### src/rtl/regfile_wb_arbiter.sv
// Write-back arbiter: shares the single register-file write port among the
// ALU (0), load unit (1) and mul/div unit (2). One grant per cycle, chosen by
// round-robin or fixed priority, registered onto the write-back port.
module regfile_wb_arbiter #(
    parameter bit RR_EN  = 1'b1,
    parameter int ADDR_W = 5,
    parameter int DATA_W = 32
) (
    input  logic              clk,
    input  logic              rst,
    input  logic              freeze,
    input  logic [2:0]        req_valid,
    input  logic [ADDR_W-1:0] req_addr0,
    input  logic [DATA_W-1:0] req_data0,
    input  logic [ADDR_W-1:0] req_addr1,
    input  logic [DATA_W-1:0] req_data1,
    input  logic [ADDR_W-1:0] req_addr2,
    input  logic [DATA_W-1:0] req_data2,
    output logic [2:0]        req_ready,
    output logic              reg_we,
    output logic [ADDR_W-1:0] wb_addr,
    output logic [DATA_W-1:0] wb_data,
    output logic [1:0]        grant_id
);

    localparam logic [1:0] NO_GRANT = 2'd3;

    logic [1:0]        ptr_q, ptr_d;
    logic [1:0]        ptr_eff;
    logic              reg_we_q, reg_we_d;
    logic [ADDR_W-1:0] wb_addr_q, wb_addr_d;
    logic [DATA_W-1:0] wb_data_q, wb_data_d;
    logic [1:0]        grant_id_q, grant_id_d;

    logic              grant_valid;
    logic [1:0]        grant_idx;
    logic [2:0]        cand;
    logic [ADDR_W-1:0] sel_addr;
    logic [DATA_W-1:0] sel_data;

    // Search for the first valid requester starting at the pointer; 3 is treated as 0.
    always_comb begin
        ptr_eff     = (RR_EN && ptr_q != 2'd3) ? ptr_q : 2'd0;
        grant_valid = 1'b0;
        grant_idx   = NO_GRANT;
        cand        = 3'd0;
        for (int k = 0; k < 3; k++) begin
            cand = {1'b0, ptr_eff} + 3'(k);
            if (cand >= 3'd3) begin
                cand = cand - 3'd3;
            end
            if (!grant_valid && req_valid[cand[1:0]]) begin
                grant_valid = 1'b1;
                grant_idx   = cand[1:0];
            end
        end
        if (rst || freeze) begin
            grant_valid = 1'b0;
            grant_idx   = NO_GRANT;
        end
        req_ready = grant_valid ? (3'b001 << grant_idx) : 3'b000;
    end

    // Route the granted requester's address and data toward the output stage.
    always_comb begin
        sel_addr = req_addr0;
        sel_data = req_data0;
        case (grant_idx)
            2'd1: begin
                sel_addr = req_addr1;
                sel_data = req_data1;
            end
            2'd2: begin
                sel_addr = req_addr2;
                sel_data = req_data2;
            end
            default: begin
                sel_addr = req_addr0;
                sel_data = req_data0;
            end
        endcase
    end

    // Next-state for pointer and write-back registers; r0 writes consume the slot but never enable.
    always_comb begin
        ptr_d      = ptr_eff;
        reg_we_d   = 1'b0;
        wb_addr_d  = wb_addr_q;
        wb_data_d  = wb_data_q;
        grant_id_d = NO_GRANT;
        if (grant_valid) begin
            if (RR_EN) begin
                ptr_d = (grant_idx == 2'd2) ? 2'd0 : grant_idx + 2'd1;
            end
            reg_we_d   = (sel_addr != '0);
            wb_addr_d  = sel_addr;
            wb_data_d  = sel_data;
            grant_id_d = grant_idx;
        end
        if (!RR_EN) begin
            ptr_d = 2'd0;
        end
    end

    // State registers with synchronous reset.
    always_ff @(posedge clk) begin
        if (rst) begin
            ptr_q      <= 2'd0;
            reg_we_q   <= 1'b0;
            wb_addr_q  <= '0;
            wb_data_q  <= '0;
            grant_id_q <= NO_GRANT;
        end else begin
            ptr_q      <= ptr_d;
            reg_we_q   <= reg_we_d;
            wb_addr_q  <= wb_addr_d;
            wb_data_q  <= wb_data_d;
            grant_id_q <= grant_id_d;
        end
    end

    // A write presented in a cycle where reset is asserted is discarded.
    assign reg_we   = reg_we_q & ~rst;
    assign wb_addr  = wb_addr_q;
    assign wb_data  = wb_data_q;
    assign grant_id = grant_id_q;

endmodule

### config.mk
export PLATFORM = asap7
export DESIGN_NAME = regfile_wb_arbiter
export DESIGN_NICKNAME = d
export VERILOG_FILES = /design/src/rtl/regfile_wb_arbiter.sv
export SDC_FILE = /design/constraint.sdc
export NUM_CORES = 1
export LEC_CHECK = 0
export BUFFER_PORTS_ARGS = -buffer_cell BUFx2_ASAP7_75t_R
export CAP_MARGIN = 20
export CORE_AREA = 1 1 11.2 11.4
export CORNER = TC
export CTS_CLUSTER_DIAMETER = 15
export DETAILED_ROUTE_END_ITERATION = 10
export DIE_AREA = 0 0 12.2 12.4
export MAX_ROUTING_LAYER = M5
export PLACE_DENSITY = 0.65
export RECOVER_POWER = 100
export SLEW_MARGIN = 20
export SYNTH_ARGS = -nofsm -noshare
export SYNTH_HDL_FRONTEND = slang
export SYNTH_SLANG_ARGS = --single-unit
### constraint.sdc
# times in ps, capacitances in fF
create_clock -name clk -period 340 [get_ports clk]
set_input_delay 17 -clock clk [delete_from_list [all_inputs] [get_ports clk]]
set_output_delay 17 -clock clk [all_outputs]
set_load 0.5 [all_outputs]
==> run summary <==
grt M3 use -> 0.1783
RSZ-0062 raised after global routing -> false
Worst-Margin Slew -> 220.2 ps
Post-Syn Area -> 35.66 um^2
Mapped Cells -> 298
Global Route Usage Sum -> 0.1132
final WL -> 1114 um
WHS Endpoint -> grant_id[0]
post-detailed-route count of antenna-violating nets -> 0
FF/Latch Area -> 12.25 um^2
cell leakage power -> 44.44 nW
fin nets -> 632
Final min period -> 324.2 ps
Fmax -> 3084 MHz
Layout Utilization -> 0.5172
Final Cycle Share -> 0.9536
synth warn -> 1
Switch Pwr -> 0.0001041 W
layout cell share with drive strength beyond 1 -> 0.5786
Max H-tree Level -> 2
filler instances -> 565
Net Sw Frac -> 0.2883
most common cell after layout, fill and taps aside -> BUFx2
vias in the first global route -> 3785
sequential-to-total area share from yosys stat -> 0.3434
pin count of the biggest net entering global routing -> 39
cell row count -> 38
ANT cells -> 0
first-pass GRT wire length -> 1703 um
footprint of the multi-input gates -> 19.79 um^2
final setup fails -> 0
Die Span Y -> 12.40 um
worst reg2reg path depth -> 8
Worst EP arrival -> 307 ps
CTS tree -> done
clock root buffer -> BUFx2
io pins -> 160
worst skew pair latency -> 56 ps
clk sinks -> 42
Max VDD drop -> 1999 uV
CTS Buf Count -> 5
Worst R2R End -> wb_data[19]
vias per cell -> 6.227
global-route M2 utilization -> 0.1754
outcome -> completed
Worst-path clk slew -> 43 ps
CORE AREA -> 104.2 um^2
R2R Setup Slk -> 18 ps
Setup CP Type -> flop to output port
Non-Filler Instances -> 591
most frequent cells in the layout -> 229 x BUFx2, 45 x INVx1, 42 x OA21x2, 42 x DFFHQNx1, 37 x AO21x1
CP max-delay cell -> DFFHQNx1
Crit Path Max Fanout -> 33
Initial Util -> 0.3424
syn_nets -> 415
Crit. End Element -> output port
Synth Register Bits -> 42
slew margin rel. -> 0.3120
Hold Path Depth -> 3
Setup TNS -> 0 ps
first drt pass iteration count -> 4
CTS max path bufs -> 2
Clock Skew -> 6.512 ps
worst reg2reg startpoint -> ptr_q[0]
Clk pwr share -> 0.196
Hold Crit Class -> input port to flop
DR vias -> 3680
final max-slew violation count -> 0
CP Launch Type -> flop
gr ovfl total -> 0
DR iter-0 viols -> 98
Crit path required time -> 323 ps
GPL Wtd Cong -> 0.5673
Avg WL per Cell -> 1.885 um
CP Cell Sequence -> INVx1 > OR3x1 > AND3x1 > INVx2 > AND2x4 > BUFx2
power share of the combinational group -> 0.327
maxcap violations -> 0
cell count after placement -> 517
M4 Resource Use GR -> 0.02605
Die X-Extent -> 12.20 um
Top Usage Layer GRT -> M3
Final Hold Fails -> 0
Synth-to-Final Area Change -> 51.06%
P_int -> 0.0002569 W
# DRC -> 0
power density over the cells -> 6702 nW/um^2
syn avg cell area -> 0.1197 um^2
synth unique cells -> 27
port bufs -> 159
die area -> 151.3 um^2
Hold Crit Start -> req_valid[1]
Flop pwr share -> 0.478
HPWL Detailed -> 786.3 um
crit-path max cell delay -> 71 ps
[logic make-up after synthesis]
kind of cell    count (synthesis)  share of synthesized area
fa+ha+maj                       1                   0.003679
buf+inv                        69                     0.1063
compound gates                124                     0.3896
flops                          42                     0.3434
simple gates                   62                     0.1570
[area by class of cell]
type | instances | share of cell area
Inverter | 48 | 0.04005
Multi-Input combinational cell | 188 | 0.3673
Tap cell | 76 | 0.04114
Clock buffer | 6 | 0.008931
Clock inverter | 1 | 0.001353
Sequential cell | 42 | 0.2273
Timing Repair Buffer | 230 | 0.3139
[worst max path at each step]
| stage | from | end | slack, ps |
|---|---|---|---|
| floorplan | ptr_q[0] | wb_data[17] | 53 |
| global placement | ptr_q[0] | wb_data[25] | 10 |
| detailed placement | ptr_q[0] | wb_data[25] | 7 |
| CTS | ptr_q[0] | wb_data[25] | 2 |
| global route | ptr_q[0] | req_ready[2] | 1 |
| finish | ptr_q[0] | req_ready[2] | 16 |
[through the flow]
stage	total power, W	hold WS [ps]	worst slack, ps	cell area (um^2)
2_1_floorplan	0.0002386	38.69	53.20	35.66
3_3_place_gp	0.0002830	60.00	10.30	48.33
3_5_place_dp	0.0002835	60.28	7.459	48.33
4_1_cts	0.0003620	2.755	1.694	53.61
5_1_grt	0.0003728	5.745	1.406	53.87
6_report	0.0003611	5.717	15.78	53.87
[timing repair]
item / 4_1_cts / 5_1_grt
resized for setup: 1 / 0
gates cloned: 0 / 1
setup buffers: 0 / 2
hold endpoints to repair: 32 / 0
setup endpoints to repair: 1 / 33
hold buffers: 64 / 0
[layer usage]
layer,share of wire,vias up,routed length (um)
M1,-,1481,-
M2,0.38,1842,421
M3,0.45,250,503
M4,0.076,107,85
M5,0.093,0,104
M6,0,0,0
M7,0,-,0
[registers in the layout, indices dropped and copies added, names as in the netlist]
signal and cells:
wb_data 32, wb_addr 5, grant_id 2, ptr_q 2, reg_we_q 1
[power by group through the flow]
stage	combinational, W	sequential [W]	clock [W]
after CTS	0.000118	0.000173	0.0000717
after floorplan	0.0000608	0.000178	0
after detailed placement	0.000105	0.000179	0
after global routing	0.000125	0.000173	0.0000750
after global placement	0.000104	0.000179	0
final	0.000118	0.000172	0.0000706
[Yosys cell counts]
master,n,share of area
BUFx2,18,0.037
INVx2,2,0.0033
OR4x1,2,0.0057
NAND2x2,1,0.0041
MAJx2,1,0.0037
OA31x2,1,0.0061
NAND2x1,2,0.0049
OAI21x1,2,0.0065
OA21x2,41,0.12
AOI21x1,1,0.0033
INVx3,1,0.0020
BUFx6f,1,0.0041
OR2x2,3,0.0074
AO22x1,3,0.011
INVx1,45,0.055
AND2x2,3,0.0074
DFFHQNx1,42,0.34
OR3x1,6,0.015
OR5x1,1,0.0033
NOR2x1,34,0.083
OAI22x1,1,0.0041
AO221x1,32,0.13
OA211x2,6,0.020
AO21x1,37,0.091
AND3x1,9,0.022
NOR2x2,1,0.0041
BUFx3,2,0.0049
[worst max-delay path, delay by kind of cell, from the launching register on]
kind	cells	cell delay [ps]
AND/OR/NAND/NOR	3	101
buffers and inverters	3	75
flip-flops	1	71
Power figures use the tool's default switching activity.
